<file path="src/rtl/spi_pkg.sv">
// spi_pkg: shared SPI definitions for the mode-0 responder and spi_master
package spi_pkg;

    typedef enum logic [1:0] {
        ST_IDLE  = 2'd0,
        ST_LOAD  = 2'd1,
        ST_SHIFT = 2'd2
    } spi_state_t;

    localparam int SPI_DATA_W_DEF = 8;

    localparam logic SPI_CPOL = 1'b0;
    localparam logic SPI_CPHA = 1'b0;

endpackage

</file>
<file path="src/rtl/sync2_edge.sv">
// sync2_edge: two-flop synchroniser plus a history flop giving level, rise and fall
module sync2_edge #(
    parameter logic RST_VAL = 1'b0
) (
    input  logic clk,
    input  logic rst,
    input  logic d_i,
    output logic level_o,
    output logic rise_o,
    output logic fall_o
);

    logic [2:0] sync_q;

    // two metastability stages, the third stage remembers the previous synced level
    always_ff @(posedge clk) begin
        if (!rst) sync_q <= {3{RST_VAL}};
        else      sync_q <= {sync_q[1:0], d_i};
    end

    assign level_o = sync_q[1];
    assign rise_o  = sync_q[1] & ~sync_q[2];
    assign fall_o  = ~sync_q[1] & sync_q[2];

endmodule

</file>
<file path="src/rtl/spi_slave_rx.sv">
// spi_slave_rx: SPI mode-0 responder; optional sticky overrun flag via SPI_SLAVE_OVERRUN_EN
module spi_slave_rx
    import spi_pkg::*;
#(
    parameter int              DATA_W  = SPI_DATA_W_DEF,
    parameter logic [DATA_W-1:0] IDLE_TX = {DATA_W{1'b1}}
) (
    input  logic              clk,
    input  logic              rst,
    input  logic              sclk,
    input  logic              ss,
    input  logic              mosi,
    output logic              miso,
    output logic              miso_oe,
    input  logic [DATA_W-1:0] tx_data,
    input  logic              tx_valid,
    output logic              tx_ready,
    output logic [DATA_W-1:0] rx_data,
    output logic              rx_valid,
    input  logic              rx_ready,
    output logic              frame_err
`ifdef SPI_SLAVE_OVERRUN_EN
   ,output logic              ovr
`endif
);

    localparam int              CW        = $clog2(DATA_W + 1);
    localparam logic [CW-1:0]   CNT_FULL  = CW'(DATA_W);
    localparam logic [CW-1:0]   CNT_LAST  = CW'(DATA_W - 1);
    localparam logic            LEAD_FALL = SPI_CPOL ^ SPI_CPHA;

    logic sclk_lvl, sclk_rise, sclk_fall;
    logic ss_lvl, ss_rise, ss_fall;
    logic mosi_lvl, mosi_rise, mosi_fall;
    logic sclk_lead, sclk_trail;
    logic unused_edges;

    sync2_edge #(.RST_VAL(SPI_CPOL)) u_sclk (
        .clk(clk), .rst(rst), .d_i(sclk),
        .level_o(sclk_lvl), .rise_o(sclk_rise), .fall_o(sclk_fall)
    );

    sync2_edge #(.RST_VAL(1'b1)) u_ss (
        .clk(clk), .rst(rst), .d_i(ss),
        .level_o(ss_lvl), .rise_o(ss_rise), .fall_o(ss_fall)
    );

    sync2_edge #(.RST_VAL(1'b0)) u_mosi (
        .clk(clk), .rst(rst), .d_i(mosi),
        .level_o(mosi_lvl), .rise_o(mosi_rise), .fall_o(mosi_fall)
    );

    assign unused_edges = ^{sclk_lvl, mosi_rise, mosi_fall};
    assign sclk_lead    = LEAD_FALL ? sclk_fall : sclk_rise;
    assign sclk_trail   = LEAD_FALL ? sclk_rise : sclk_fall;

    spi_state_t        state_q, state_d;
    logic [DATA_W-1:0] shreg_q, shreg_d;
    logic [DATA_W-1:0] rx_sr_q, rx_sr_d;
    logic [DATA_W-1:0] tx_buf_q, tx_buf_d;
    logic              tx_full_q, tx_full_d;
    logic [CW-1:0]     bit_cnt_q, bit_cnt_d;
    logic              done_q, done_d;
    logic [DATA_W-1:0] rx_data_q, rx_data_d;
    logic              rx_valid_q, rx_valid_d;
    logic              frame_err_q, frame_err_d;
`ifdef SPI_SLAVE_OVERRUN_EN
    logic              ovr_q, ovr_d;
`endif

    // state and datapath registers; every register returns to its idle value on reset
    always_ff @(posedge clk) begin
        if (!rst) begin
            state_q     <= ST_IDLE;
            shreg_q     <= IDLE_TX;
            rx_sr_q     <= '0;
            tx_buf_q    <= '0;
            tx_full_q   <= 1'b0;
            bit_cnt_q   <= '0;
            done_q      <= 1'b0;
            rx_data_q   <= '0;
            rx_valid_q  <= 1'b0;
            frame_err_q <= 1'b0;
`ifdef SPI_SLAVE_OVERRUN_EN
            ovr_q       <= 1'b0;
`endif
        end else begin
            state_q     <= state_d;
            shreg_q     <= shreg_d;
            rx_sr_q     <= rx_sr_d;
            tx_buf_q    <= tx_buf_d;
            tx_full_q   <= tx_full_d;
            bit_cnt_q   <= bit_cnt_d;
            done_q      <= done_d;
            rx_data_q   <= rx_data_d;
            rx_valid_q  <= rx_valid_d;
            frame_err_q <= frame_err_d;
`ifdef SPI_SLAVE_OVERRUN_EN
            ovr_q       <= ovr_d;
`endif
        end
    end

    // next state: frame sequencing, bit shifting, word delivery and reply buffering
    always_comb begin
        state_d     = state_q;
        shreg_d     = shreg_q;
        rx_sr_d     = rx_sr_q;
        tx_buf_d    = tx_buf_q;
        tx_full_d   = tx_full_q;
        bit_cnt_d   = bit_cnt_q;
        done_d      = 1'b0;
        rx_data_d   = rx_data_q;
        rx_valid_d  = rx_valid_q;
        frame_err_d = 1'b0;
`ifdef SPI_SLAVE_OVERRUN_EN
        ovr_d       = ovr_q;
`endif
        if (rx_valid_q && rx_ready) rx_valid_d = 1'b0;
        if (done_q) begin
`ifdef SPI_SLAVE_OVERRUN_EN
            if (rx_valid_q && !rx_ready) begin
                ovr_d = 1'b1;
            end else begin
                rx_data_d  = rx_sr_q;
                rx_valid_d = 1'b1;
            end
`else
            rx_data_d  = rx_sr_q;
            rx_valid_d = 1'b1;
`endif
        end
        case (state_q)
            ST_IDLE: begin
                if (ss_fall) state_d = ST_LOAD;
            end
            ST_LOAD: begin
                shreg_d   = tx_full_q ? tx_buf_q : IDLE_TX;
                tx_full_d = 1'b0;
                bit_cnt_d = '0;
                state_d   = ss_rise ? ST_IDLE : ST_SHIFT;
            end
            ST_SHIFT: begin
                if (ss_rise) begin
                    state_d     = ST_IDLE;
                    bit_cnt_d   = '0;
                    frame_err_d = (bit_cnt_q != '0) && (bit_cnt_q < CNT_FULL);
                end else if (sclk_lead) begin
                    rx_sr_d   = {rx_sr_q[DATA_W-2:0], mosi_lvl};
                    bit_cnt_d = bit_cnt_q + CW'(1);
                    done_d    = (bit_cnt_q == CNT_LAST);
                end else if (sclk_trail) begin
                    if (bit_cnt_q == CNT_FULL) begin
                        shreg_d   = tx_full_q ? tx_buf_q : IDLE_TX;
                        tx_full_d = 1'b0;
                        bit_cnt_d = '0;
                    end else begin
                        shreg_d = shreg_q << 1;
                    end
                end
            end
            default: state_d = ST_IDLE;
        endcase
        // a handshake in the same cycle as a reload lands in the freshly emptied buffer
        if (tx_valid && !tx_full_q) begin
            tx_buf_d  = tx_data;
            tx_full_d = 1'b1;
        end
    end

    assign miso      = (state_q == ST_IDLE) ? 1'b1 : shreg_q[DATA_W-1];
    assign miso_oe   = (state_q != ST_IDLE) && !ss_lvl;
    assign tx_ready  = !tx_full_q;
    assign rx_data   = rx_data_q;
    assign rx_valid  = rx_valid_q;
    assign frame_err = frame_err_q;
`ifdef SPI_SLAVE_OVERRUN_EN
    assign ovr       = ovr_q;
`endif

endmodule
</file>
<file path="config.mk">
export PLATFORM = ihp-sg13g2
export DESIGN_NAME = spi_slave_rx
export DESIGN_NICKNAME = d
export VERILOG_FILES = /design/src/rtl/spi_pkg.sv /design/src/rtl/sync2_edge.sv /design/src/rtl/spi_slave_rx.sv
export SDC_FILE = /design/constraint.sdc
export NUM_CORES = 1
export LEC_CHECK = 0
export BUFFER_PORTS_ARGS = -buffer_cell sg13g2_buf_1
export CAP_MARGIN = 20
export CORE_UTILIZATION = 30
export DETAILED_ROUTE_END_ITERATION = 8
export GPL_TIMING_DRIVEN = 1
export MAX_ROUTING_LAYER = Metal4
export PLACE_DENSITY = 0.57
export SLEW_MARGIN = 40
export SYNTH_ARGS = -nofsm -noshare
export SYNTH_HDL_FRONTEND = slang
export SYNTH_HIERARCHICAL = 1
export SYNTH_SLANG_ARGS = --single-unit
export TNS_END_PERCENT = 20
</file>
<file path="constraint.sdc">
create_clock -name clk -period 1.1 [get_ports clk]
set_input_delay 0.22 -clock clk [delete_from_list [all_inputs] [get_ports clk]]
set_output_delay 0.22 -clock clk [all_outputs]
set_load 0.005 [all_outputs]
</file>
Word-level counts from Yosys, hierarchy flattened
Cells that the tools add are included.

word-level totals
  flip-flop bits (word level) = 50
  latch bits = 0
  RAM bits = 0
  bits in read-only memories = 0
  bits of input ports = 15
  output and inout port bits = 13
  logic and storage cells = 85
  memories kept = 0

operators by class
  add/sub/neg operators = 1
  multiply operators = 0
  div/mod/pow operators = 0
  order comparisons = 1
  eq/ne operators = 15
  shifts and indexed selects = 0
  mux-type cells = 24
  bitwise operators = 12
  reduce and logical (&&, ||, !) cells = 19

operators by type and width
  cell                 count
  $mux 8               5
  $mux 4               4
  $pmux 8 s2           1
  $ne 3x3->1 const B   4
  $ne 2x2->1 const B   5
  $reduce_and 3->1     3
  $mux 1               8
  $ne 4x4->1 const B   2
  $not 1->1            8
  $pmux 4 s2           1
  $mux 2               3
  $pmux 2 s3           1
  $reduce_bool 2->1    3
  $reduce_and 5->1     1
  $add 4x1->4 const B  1
  $and 1x1->1          4
  $eq 4x3->1 const B   1
  $eq 4x4->1 const B   1
  $logic_and 1x1->1    4
  $lt 4x4->1 const B   1
  $reduce_and 4->1     1
  $reduce_bool 4->1    1
  $reduce_or 4->1      1
  $reduce_bool 3->1    1
  other kinds (6)      7

Longest topological paths before layout
Gate-level depths: netlist (run 1).

  depth after elaboration = 7
  mapped depth = 7
  gate-level depth less buffers = 5

Hierarchy
Netlist (run 1), hierarchy kept.

by module, submodules not included
  module        instances  cells an instance  area each (um^2)  sequential area each (um^2)
  spi_slave_rx  1          218                3808.4            2057.5
  sync2_edge    3          9                  206.8             147.0

Least setup slack after synthesis (run 1)
OpenSTA, ideal clock, no wires.

  path kind = register -> register
  start = register u_ss.sync_q[1]
  end = register shreg_q[6]
  setup time = 0.119 ns
  arrival = 0.871 ns
  data required time = 0.981 ns
  path slack = 0.110 ns
  cell stages (with the launch flop) = 8
  buffers on the path = 2
  clock period less this slack = 0.990 ns
  path through = dfrbpq_1 > nor2b_2 > or2_1 > o21ai_1 > buf_8 > buf_8 > o21ai_1 > a21o_1

on the way
  cells in the longest elaborated chain, start to end = 3

RTL lines
  item                        line                source
  start, declared             sync2_edge.sv:13    logic [2:0] sync_q;
  start signal, assigned      sync2_edge.sv:17    if (!rst) sync_q <= {3{RST_VAL}};
  start signal, assigned      sync2_edge.sv:18    else sync_q <= {sync_q[1:0], d_i};
  $and 1x1->1                 sync2_edge.sv:22    assign rise_o = sync_q[1] & ~sync_q[2];
  named net ss_rise           spi_slave_rx.sv:33  logic ss_lvl, ss_rise, ss_fall;
  $ne 2x2->1 (no line)        --
  $reduce_and 4->1 (no line)  --
  end signal, assigned        spi_slave_rx.sv:89  shreg_q <= shreg_d;
  end, declared               spi_slave_rx.sv:58  logic [DATA_W-1:0] shreg_q, shreg_d;

The timed path passes the listed nets, and every way through them passes these cells.
A chain may end at the register's enable or synchronous reset.

Worst setup path in the final report (run 1)
  start = register u_sclk.sync_q[1]
  end = register shreg_q[5]

on the way
  elaborated cells on any way between the ends = 6
  classes of those cells = 2 x eq/ne; 3 x bitwise; 1 x reduce/logical

RTL lines
  item                        line                source
  start, declared             sync2_edge.sv:13
  start signal, assigned      sync2_edge.sv:17
  start signal, assigned      sync2_edge.sv:18
  $and 1x1->1                 sync2_edge.sv:22
  named net sclk_lead         spi_slave_rx.sv:35  logic sclk_lead, sclk_trail;
  $ne 2x2->1 (no line)        --
  $reduce_and 4->1 (no line)  --

The timed path passes the listed nets, and every way through them passes these cells.

==> out/results.tsv, run 1 <==
stage	metric	value	unit
route	Routed Antenna Nets	0	
hold_path	worst hold path startpoint	sclk	
global_routing	Congestion Overflow GR	0	
timing	Setup Skew	7.528	ps
timing	Final Hold Fails	0	
logic_synthesis	YS warnings	6	
power	Leak	569.1	nW
finish	nets	359	
die	I/O pin count	28	
clock_tree	buffer depth of the longest clock path	2	
critical_path	Max stage delay on crit path	200	ps
timing	minimum clock period	1030	ps
logic_synthesis	Mapped Cells	241	
timing	RSZ-0062 raised after global routing	true	
critical_path	endpoint class of the critical path	flop	
outcome	status	finished, final reports clean	
clock_tree	worst skew pair latency	240	ps
critical_path	Critical Path AT	1150	ps
route	drt first pass iters	4	
die	die width	155.4	µm
route	# DRC	0	
critical_path	Buf/Inv on CP	2	
critical_path	Setup crit start	u_sclk/sync_q[1]$_SDFF_PN0_	
place	number of port buffers	27	
logic_synthesis	Post-Synthesis Cell Area	4345	µm²
critical_path	worst r2r src	u_sclk/sync_q[1]$_SDFF_PN0_	
hold_path	HP Class	primary input to flop	
clock_tree	CTS tree	built	
clock_tree	Hold Buf Count CTS	0	
timing	final slew viol count	0	
global_routing	first-pass GRT wire length	10940	µm
global_routing	initial antenna violation count	0	
place	Area after DPL	5031	µm²
finish	design area	5224	µm²
critical_path	data required time of the worst path	1220	ps
power	maximum VDD drop	7493	µV
clock_tree	H-tree depth	3	
critical_path	Startpoint Class	flop	
critical_path	critical path peak fanout	6	
route	Wirelength per Cell	18.99	µm
global_routing	largest net degree at the start of global routing	9	
clock_tree	Inserted Clock Buffers	9	
place	DP HPWL	5011	µm
power	Pwr Density	647.3	nW/µm²
finish	Layout area overhead	20.21	%
place	gpl congestion	0.5714	
timing	final number of setup-violating endpoints	0	
flow_run	max cap viols	0	
timing	Worst Max-Slew Pin Slew	274.9	ps
finish	layout cell share with drive strength beyond 1	0.08908	
logic_synthesis	Avg Inst Size Synth	18.03	µm²
clock_tree	clock-pin slew on the worst setup and hold paths	50	ps
route	final wirelength	6607	µm
timing	number of max-fanout violations in the final report	0	
power	Final Power	3.381	mW
global_routing	GRT Total Usage	0.05576	
route	DR vias	1741	
timing	post-route clock period utilization	0.9368	
critical_path	CP Class	flop to flop	
die	die area	24140	µm²
die	Well Taps	0	
finish	# fillers	924	
die	Die Height	155.4	µm
critical_path	Worst path slowest cell	dfrbpq_1	
timing	Max Clk Rate	970.4	MHz
die	Rows	31	
critical_path	Crit path top cell by count	o21ai_1	
route	First DRT Iteration DRCs	62	
finish	antenna cells	0	
clock_tree	Sink Count	50	
global_routing	number of global-route vias before repair	1917	
clock_tree	Clk Tree Root Cell	buf_4	
route	Vias per Instance	5.003	
die	Initial Util	0.3090	
critical_path	delay-heaviest family, CP	compound AO/OA/AOI/OAI gates	
die	core area	14060	µm²
critical_path	worst-path cell chain	nor2b_2 > or2_1 > o21ai_1 > buf_2 > buf_8 > o21ai_1 > a21o_1	
timing	worst rel slew slack	0.8904	
[worst register-to-register path, delay by kind of cell, from the launching register on]
family | cells | stage delay (ps)
compound gates | 3 | 260
buf+inv | 2 | 220
flops | 1 | 200
simple gates | 2 | 230
[stage by stage]
stage	hold WS, ps	worst slack, ps	TNS [ps]	utilization	instances
floorplan	244.0	110.3	0	-	287
global route	94.02	-17.46	-50.28	0.3715	348
detailed placement	246.9	92.44	0	0.3578	332
CTS	107.4	15.06	0	0.3699	347
global placement	247.9	94.89	0	0.3578	332
finish	122.4	69.54	0	0.3715	348
[final timing paths]
| check | end | slack (ps) | cells after the start |
|---|---|---|---|
| setup / recovery | shreg_q[5]$_SDFFE_PN1P_ | 70 | 7 |
| hold reg to reg | u_mosi/sync_q[1]$_SDFF_PN0_ | 260 | 1 |
| setup reg to reg | shreg_q[5]$_SDFFE_PN1P_ | 70 | 7 |
| hold / removal | u_sclk/sync_q[0]$_SDFF_PN0_ | 120 | 2 |
[cell usage in the layout (no fill, tap or decap), drive strengths merged, types with 2 or more instances in the layout]
cell type and instances:
a21o 8, a21oi 24, and2 14, buf 66, dfrbpq 50, inv 20
mux2 15, nand2 19, nand2b 31, nand3 6, nand4 2, nor2 9
nor2b 7, nor3 5, nor4 2, o21ai 12, or2 4, tiehi 50
[power by group]
group	total (mW)	switching [mW]	internal (mW)
combinational	0.184	0.0933	0.0905
clock	0.734	0.416	0.318
sequential	2.46	0.0136	2.45
[what timing repair did]
item | CTS | global route
pin swaps | 0 | 0
resized for setup | 3 | 5
setup buffers | 0 | 1
endpoints found under the setup margin | 3 | 12
[layout make-up]
class                      instances  area (µm²)  area share
sequential                        50        2453      0.4696
timing repair buffer              57       522.5      0.1000
multi-input combinational        162        1646      0.3150
tie                               50       362.9     0.06947
clock inverter                     6       32.66    0.006252
inverter                          14       76.20     0.01459
clock buffer                       9       130.6     0.02501
[layer usage]
metal   track usage  wire, µm  vias to the layer above
Metal2      0.09593      3705                      734
Metal3      0.06780      2866                       14
Metal1            -         -                      993
Metal5            -         0                        -
Metal4            0        35                        0
[registers in the layout, indices dropped and copies added, names as in the netlist, 2 cells and up]
name / cells
bit_cnt_q: 4
tx_buf_q: 8
u_mosi/sync_q: 2
state_q: 2
rx_sr_q: 8
rx_data: 8
u_ss/sync_q: 3
shreg_q: 8
u_sclk/sync_q: 3
No activity file was read; power rests on OpenSTA's default activity.
==> inputs of run 2 (changes only) <==
--- a/config.mk
+++ b/config.mk
@@ -11,7 +11,6 @@
 export DETAILED_ROUTE_END_ITERATION = 8
 export GPL_TIMING_DRIVEN = 1
 export MAX_ROUTING_LAYER = Metal4
-export PLACE_DENSITY = 0.57
 export SLEW_MARGIN = 40
 export SYNTH_ARGS = -nofsm -noshare
 export SYNTH_HDL_FRONTEND = slang
==> constraint.sdc (replaced) <==
create_clock -name clk -period 0.9 [get_ports clk]
set_input_delay 0.18 -clock clk [delete_from_list [all_inputs] [get_ports clk]]
set_output_delay 0.18 -clock clk [all_outputs]
set_load 0.005 [all_outputs]
==> run 2 against run 1 <==
Effect of this change:
- the run now ends with setup timing unresolved
- non-clock buffer count increased by 22
- sequential share of layout area decreased by 1.6 points
- fmax is 3.1% higher
- count of clock-buffer cells in the layout stayed put
==> out/results.tsv, run 2 (synthesized netlist as in run 1, its figures left out) <==
stage	metric	value	unit	change
critical_path	critical path peak fanout	8		was 6
die	Initial Util	0.3090		unchanged
critical_path	CP Class	flop to flop		unchanged
critical_path	Critical Path AT	1120	ps	was 1150 ps
global_routing	Congestion Overflow GR	0		unchanged
timing	minimum clock period	999.8	ps	was 1030 ps
timing	RSZ-0062 raised after global routing	true		unchanged
finish	layout cell share with drive strength beyond 1	0.1243		was 0.08908
global_routing	GRT Total Usage	0.05645		was 0.05576
power	Leak	560.3	nW	was 569.1 nW
timing	Worst Max-Slew Pin Slew	139.2	ps	was 274.9 ps
hold_path	HP Class	primary input to flop		unchanged
timing	Max Clk Rate	1000	MHz	was 970.4 MHz
critical_path	worst r2r src	u_sclk/sync_q[1]$_SDFF_PN0_		unchanged
power	Pwr Density	762.8	nW/µm²	was 647.3 nW/µm²
critical_path	delay-heaviest family, CP	compound AO/OA/AOI/OAI gates		unchanged
finish	antenna cells	0		unchanged
route	final wirelength	6856	µm	was 6607 µm
route	DR WL Metal4	291	µm	was 35 µm
place	number of port buffers	27		unchanged
clock_tree	Inserted Clock Buffers	9		unchanged
clock_tree	clock-pin slew on the worst setup and hold paths	50	ps	about the same
die	core area	14060	µm²	unchanged
place	Setup WS pre-CTS	-102.6	ps	was 92.44 ps
route	WL Metal2	3802	µm	was 3705 µm
route	First DRT Iteration DRCs	68		was 62
hold_path	worst hold path startpoint	mosi		was sclk
timing	post-route clock period utilization	1.111		was 0.9368
clock_tree	worst skew pair latency	230	ps	was 240 ps
finish	# fillers	899		was 924
critical_path	Worst R2R End	shreg_q[7]$_SDFFE_PN1P_		was shreg_q[5]$_SDFFE_PN1P_
critical_path	endpoint class of the critical path	flop		unchanged
clock_tree	Clk Tree Root Cell	buf_4		unchanged
global_routing	largest net degree at the start of global routing	9		unchanged
timing	Setup Skew	4.841	ps	was 7.528 ps
route	drt first pass iters	4		unchanged
die	Die Height	155.4	µm	unchanged
route	Routed Antenna Nets	0		unchanged
global_routing	number of global-route vias before repair	1910		was 1917
finish	most common cell after layout, fill and taps aside	buf_1		was tiehi
timing	final number of setup-violating endpoints	23		was 0
clock_tree	buffer depth of the longest clock path	2		unchanged
outcome	failing checks	setup timing		
critical_path	Buf/Inv on CP	2		unchanged
finish	nets	381		was 359
die	Rows	31		unchanged
route	DR vias	1797		was 1741
outcome	status	finished with violations		was finished, final reports clean
clock_tree	Sink Count	50		unchanged
global_routing	first-pass GRT wire length	11190	µm	was 10940 µm
route	Vias per Instance	4.857		was 5.003
hold_path	Worst Hold End	u_mosi/sync_q[0]$_SDFF_PN0_		was u_sclk/sync_q[0]$_SDFF_PN0_
critical_path	Worst path slowest cell	dfrbpq_2		was dfrbpq_1
critical_path	data required time of the worst path	1020	ps	was 1220 ps
critical_path	Crit path top cell by count	o21ai_1		unchanged
die	die width	155.4	µm	unchanged
timing	Final Hold Fails	0		unchanged
die	die area	24140	µm²	unchanged
die	Well Taps	0		unchanged
critical_path	flop2flop setup slack	-100	ps	was 70 ps
clock_tree	CTS tree	built		unchanged
route	Metal3 wire length	2762	µm	was 2866 µm
global_routing	initial antenna violation count	0		unchanged
timing	number of max-fanout violations in the final report	0		unchanged
route	# DRC	0		unchanged
hold_path	hold path depth	2		unchanged
clock_tree	H-tree depth	3		unchanged
timing	worst rel slew slack	0.9445		was 0.8904
critical_path	Startpoint Class	flop		unchanged
finish	most frequent cells in the layout	62 x buf_1, 50 x tiehi, 46 x dfrbpq_1		was 50 x tiehi, 48 x dfrbpq_1, 46 x buf_1
power	maximum VDD drop	10290	µV	was 7493 µV
finish	Final Core Density	0.3854		was 0.3715
critical_path	Max stage delay on crit path	190	ps	was 200 ps
die	I/O pin count	28		unchanged
timing	final worst slack	-99.75	ps	was 69.54 ps
place	gpl congestion	0.5747		was 0.5714
flow_run	max cap viols	0		unchanged
critical_path	worst-path cell chain	buf_1 > nor2b_2 > nand3b_1 > o21ai_1 > buf_2 > o21ai_1 > a21o_1		was nor2b_2 > or2_1 > o21ai_1 > buf_2 > buf_8 > o21ai_1 > a21o_1
finish	Layout area overhead	24.72	%	was 20.21%
place	DP HPWL	5118	µm	was 5011 µm
critical_path	Worst Reg-to-Reg Cells	7		unchanged
timing	final slew viol count	0		unchanged
route	Wirelength per Cell	18.53	µm	was 18.99 µm
run 2: repair_timing:
| action | 4_1_cts | 5_1_grt |
|---|---|---|
| resized for setup | 17 | 6 |
| gates cloned | 0 | 0 |
| pin swaps | 7 | 6 |
| setup buffers | 11 | 1 |
| setup endpoints to repair | 27 | 27 |
| hold buffers | 0 | 0 |
run 2: metal layers:
| layer | vias up | GRT usage | share of wire |
|---|---|---|---|
| Metal1 | 1036 | - | - |
| Metal2 | 719 | 0.1035 | 0.55 |
| Metal3 | 42 | 0.06254 | 0.40 |
| Metal4 | 0 | 0.001514 | 0.042 |
| Metal5 | - | - | 0 |
run 2: area by class of cell:
| type | instances | area (µm²) | area share |
|---|---|---|---|
| sequential | 50 | 2457 | 0.4533 |
| multi-input combinational | 162 | 1682 | 0.3103 |
| timing repair buffer | 79 | 678.6 | 0.1252 |
| tie | 50 | 362.9 | 0.06696 |
| clock buffer | 9 | 130.6 | 0.02410 |
| inverter | 14 | 76.20 | 0.01406 |
| clock inverter | 6 | 32.66 | 0.006026 |
run 2: metrics by stage:
stage | TNS [ps] | cell area (µm²) | hold slack [ps] | cells | power (mW)
finish | -1501 | 5420 | 89.94 | 370 | 4.134
global route | -3278 | 5420 | 68.38 | 370 | 4.300
CTS | -1564 | 5396 | 74.35 | 369 | 4.179
detailed placement | -1552 | 5077 | 248.9 | 343 | 3.270
global placement | -1164 | 5077 | 246.5 | 343 | 3.265
floorplan | -681.5 | 4717 | 244.0 | 287 | 3.202
run 2: worst max-delay path by stage:
stage | startpoint | end | depth (start not counted)
after floorplan | u_ss/sync_q[1]$_SDFF_PN1_ | shreg_q[6]$_SDFFE_PN1P_ | 7
after global placement | u_sclk/sync_q[1]$_SDFF_PN0_ | shreg_q[1]$_SDFFE_PN1P_ | 7
after detailed placement | u_sclk/sync_q[1]$_SDFF_PN0_ | shreg_q[7]$_SDFFE_PN1P_ | 7
after CTS | u_sclk/sync_q[1]$_SDFF_PN0_ | shreg_q[7]$_SDFFE_PN1P_ | 7
after global routing | u_sclk/sync_q[1]$_SDFF_PN0_ | shreg_q[7]$_SDFFE_PN1P_ | 7
final | u_sclk/sync_q[1]$_SDFF_PN0_ | shreg_q[7]$_SDFFE_PN1P_ | 7
run 2: report_power, final:
part           internal, mW  switching (mW)
sequential             3.00          0.0152
combinational         0.119           0.121
clock                 0.389           0.493
==> inputs of run 3 (changes only) <==
--- a/config.mk
+++ b/config.mk
@@ -11,6 +11,7 @@
 export DETAILED_ROUTE_END_ITERATION = 8
 export GPL_TIMING_DRIVEN = 1
 export MAX_ROUTING_LAYER = Metal4
+export PLACE_DENSITY = 0.59
 export SLEW_MARGIN = 40
 export SYNTH_ARGS = -nofsm -noshare
 export SYNTH_HDL_FRONTEND = slang
==> run 3 against run 2 <==
Effect of this change:
- the run still ends with setup timing unresolved
- critical endpoint is now shreg_q[6]$_SDFFE_PN1P_
- cell count shrank 1.4%
- sequential power hardly changed
- clock skew hardly changed
==> out/results.tsv, run 3 (synthesized netlist as in run 1, its figures left out) <==
stage	metric	value	unit	change
outcome	status	finished with violations		unchanged
outcome	failing checks	setup timing		unchanged
timing	post-route clock period utilization	1.159		was 1.111
timing	number of max-fanout violations in the final report	0		unchanged
route	Wirelength per Cell	17.97	µm	was 18.53 µm
route	First DRT Iteration DRCs	61		was 68
finish	FF/Latch Area	2460	µm²	was 2457 µm²
die	die area	24140	µm²	unchanged
global_routing	largest net degree at the start of global routing	9		unchanged
finish	layout cell share with drive strength beyond 1	0.1096		was 0.1243
route	DR vias	1767		was 1797
finish	most frequent cells in the layout	60 x buf_1, 50 x tiehi, 44 x dfrbpq_1		was 62 x buf_1, 50 x tiehi, 46 x dfrbpq_1
clock_tree	H-tree depth	3		unchanged
power	Leak	561.1	nW	was 560.3 nW
global_routing	GRT Total Usage	0.05450		was 0.05645
hold_path	HP Class	primary input to flop		unchanged
route	Vias per Instance	4.841		was 4.857
critical_path	endpoint class of the critical path	flop		unchanged
route	drt first pass iters	6		was 4
critical_path	Startpoint Class	flop		unchanged
clock_tree	buffer depth of the longest clock path	2		unchanged
die	die width	155.4	µm	unchanged
finish	nets	375		was 381
die	core area	14060	µm²	unchanged
finish	most common cell after layout, fill and taps aside	buf_1		unchanged
clock_tree	CTS tree	built		unchanged
clock_tree	worst skew pair latency	230	ps	about the same
timing	RSZ-0062 raised after global routing	true		unchanged
power	maximum VDD drop	10090	µV	was 10290 µV
global_routing	number of global-route vias before repair	1850		was 1910
die	Initial Util	0.3090		unchanged
critical_path	CP Class	flop to flop		unchanged
timing	minimum clock period	1043	ps	was 999.8 ps
timing	Setup Skew	5.308	ps	was 4.841 ps
critical_path	Critical Path AT	1160	ps	was 1120 ps
clock_tree	clock-pin slew on the worst setup and hold paths	50	ps	about the same
route	# DRC	0		unchanged
finish	antenna cells	0		unchanged
place	DP HPWL	4913	µm	was 5118 µm
critical_path	critical path peak fanout	7		was 8
timing	final worst slack	-143.3	ps	was -99.75 ps
route	final wirelength	6560	µm	was 6856 µm
critical_path	data required time of the worst path	1020	ps	about the same
timing	Final Hold Fails	0		unchanged
die	Die Height	155.4	µm	unchanged
finish	area of the multi-input gates	1660	µm²	was 1682 µm²
clock_tree	Inserted Clock Buffers	9		unchanged
timing	worst rel slew slack	0.9143		was 0.9445
die	I/O pin count	28		unchanged
finish	# fillers	910		was 899
place	gpl congestion	0.5991		was 0.5747
flow_run	max cap viols	0		unchanged
clock_tree	Hold Buf Count CTS	0		unchanged
route	Routed Antenna Nets	0		unchanged
clock_tree	Sink Count	50		unchanged
timing	Worst Max-Slew Pin Slew	214.8	ps	was 139.2 ps
clock_tree	Clk Tree Root Cell	buf_4		unchanged
power	Pwr Density	770.4	nW/µm²	was 762.8 nW/µm²
timing	setup TNS	-1984	ps	was -1501 ps
global_routing	initial antenna violation count	0		unchanged
place	number of port buffers	27		unchanged
global_routing	Congestion Overflow GR	0		unchanged
global_routing	first-pass GRT wire length	10680	µm	was 11190 µm
finish	design area	5363	µm²	was 5420 µm²
die	Rows	31		unchanged
timing	Max Clk Rate	958.5	MHz	was 1000 MHz
timing	final slew viol count	0		unchanged
timing	final number of setup-violating endpoints	24		was 23
place	Area after DPL	5077	µm²	unchanged
finish	Layout area overhead	23.42	%	was 24.72%
die	Well Taps	0		unchanged
## run 3: routing by layer
metal / global-route usage / routed length, µm / vias up
Metal4: 0 / 54 / 0
Metal2: 0.09480 / 3471 / 724
Metal1: - / - / 1028
Metal3: 0.06546 / 3035 / 15
Metal5: - / 0 / -
## run 3: worst max-delay path, stage by stage, from the launching register on
cell	delay, ps
dfrbpq_2	190
buf_1	80
nor2b_2	40
or2_1	120
o21ai_1	150
buf_2	160
o21ai_1	80
a21o_1	110
## run 3: layout make-up
cell class | instances | share of cell area
clock buffers | 10 | 0.02571
clock inverters | 6 | 0.006089
inverters | 14 | 0.01421
multi-input cells | 162 | 0.3095
flip-flops and latches | 50 | 0.4587
tie cells | 50 | 0.06766
repair buffers | 73 | 0.1181
## run 3: power breakdown
| part | switching [mW] | internal [mW] |
|---|---|---|
| logic | 0.114 | 0.113 |
| clock network | 0.488 | 0.401 |
| registers | 0.0182 | 3.00 |
| total | 0.620 | 3.51 |
## run 3: timing repair
| action | in CTS | in global routing |
|---|---|---|
| setup endpoints to repair | 25 | 30 |
| pin swaps | 7 | 3 |
| gates cloned | 0 | 0 |
| setup buffers | 5 | 1 |
| gates resized for setup | 11 | 7 |
## run 3: worst paths after layout
kind	from	to	slack, ps	cells after the start
max	u_sclk/sync_q[2]$_SDFF_PN0_	shreg_q[6]$_SDFFE_PN1P_	-140	7
min	sclk	u_sclk/sync_q[0]$_SDFF_PN0_	90	2
max reg2reg	u_sclk/sync_q[2]$_SDFF_PN0_	shreg_q[6]$_SDFFE_PN1P_	-140	7
min reg2reg	u_mosi/sync_q[0]$_SDFF_PN0_	u_mosi/sync_q[1]$_SDFF_PN0_	260	1
## run 3: stage by stage
stage | worst slack, ps | utilization | hold WS (ps) | instances | total power, mW
final | -143.3 | 0.3814 | 90.29 | 365 | 4.132
after global routing | -235.2 | 0.3814 | 56.07 | 365 | 4.305
after global placement | -104.8 | 0.3610 | 247.7 | 343 | 3.264
after floorplan | -64.75 | - | 244.0 | 287 | 3.202
after CTS | -140.0 | 0.3797 | 73.87 | 364 | 4.181
after detailed placement | -148.7 | 0.3610 | 251.7 | 343 | 3.268
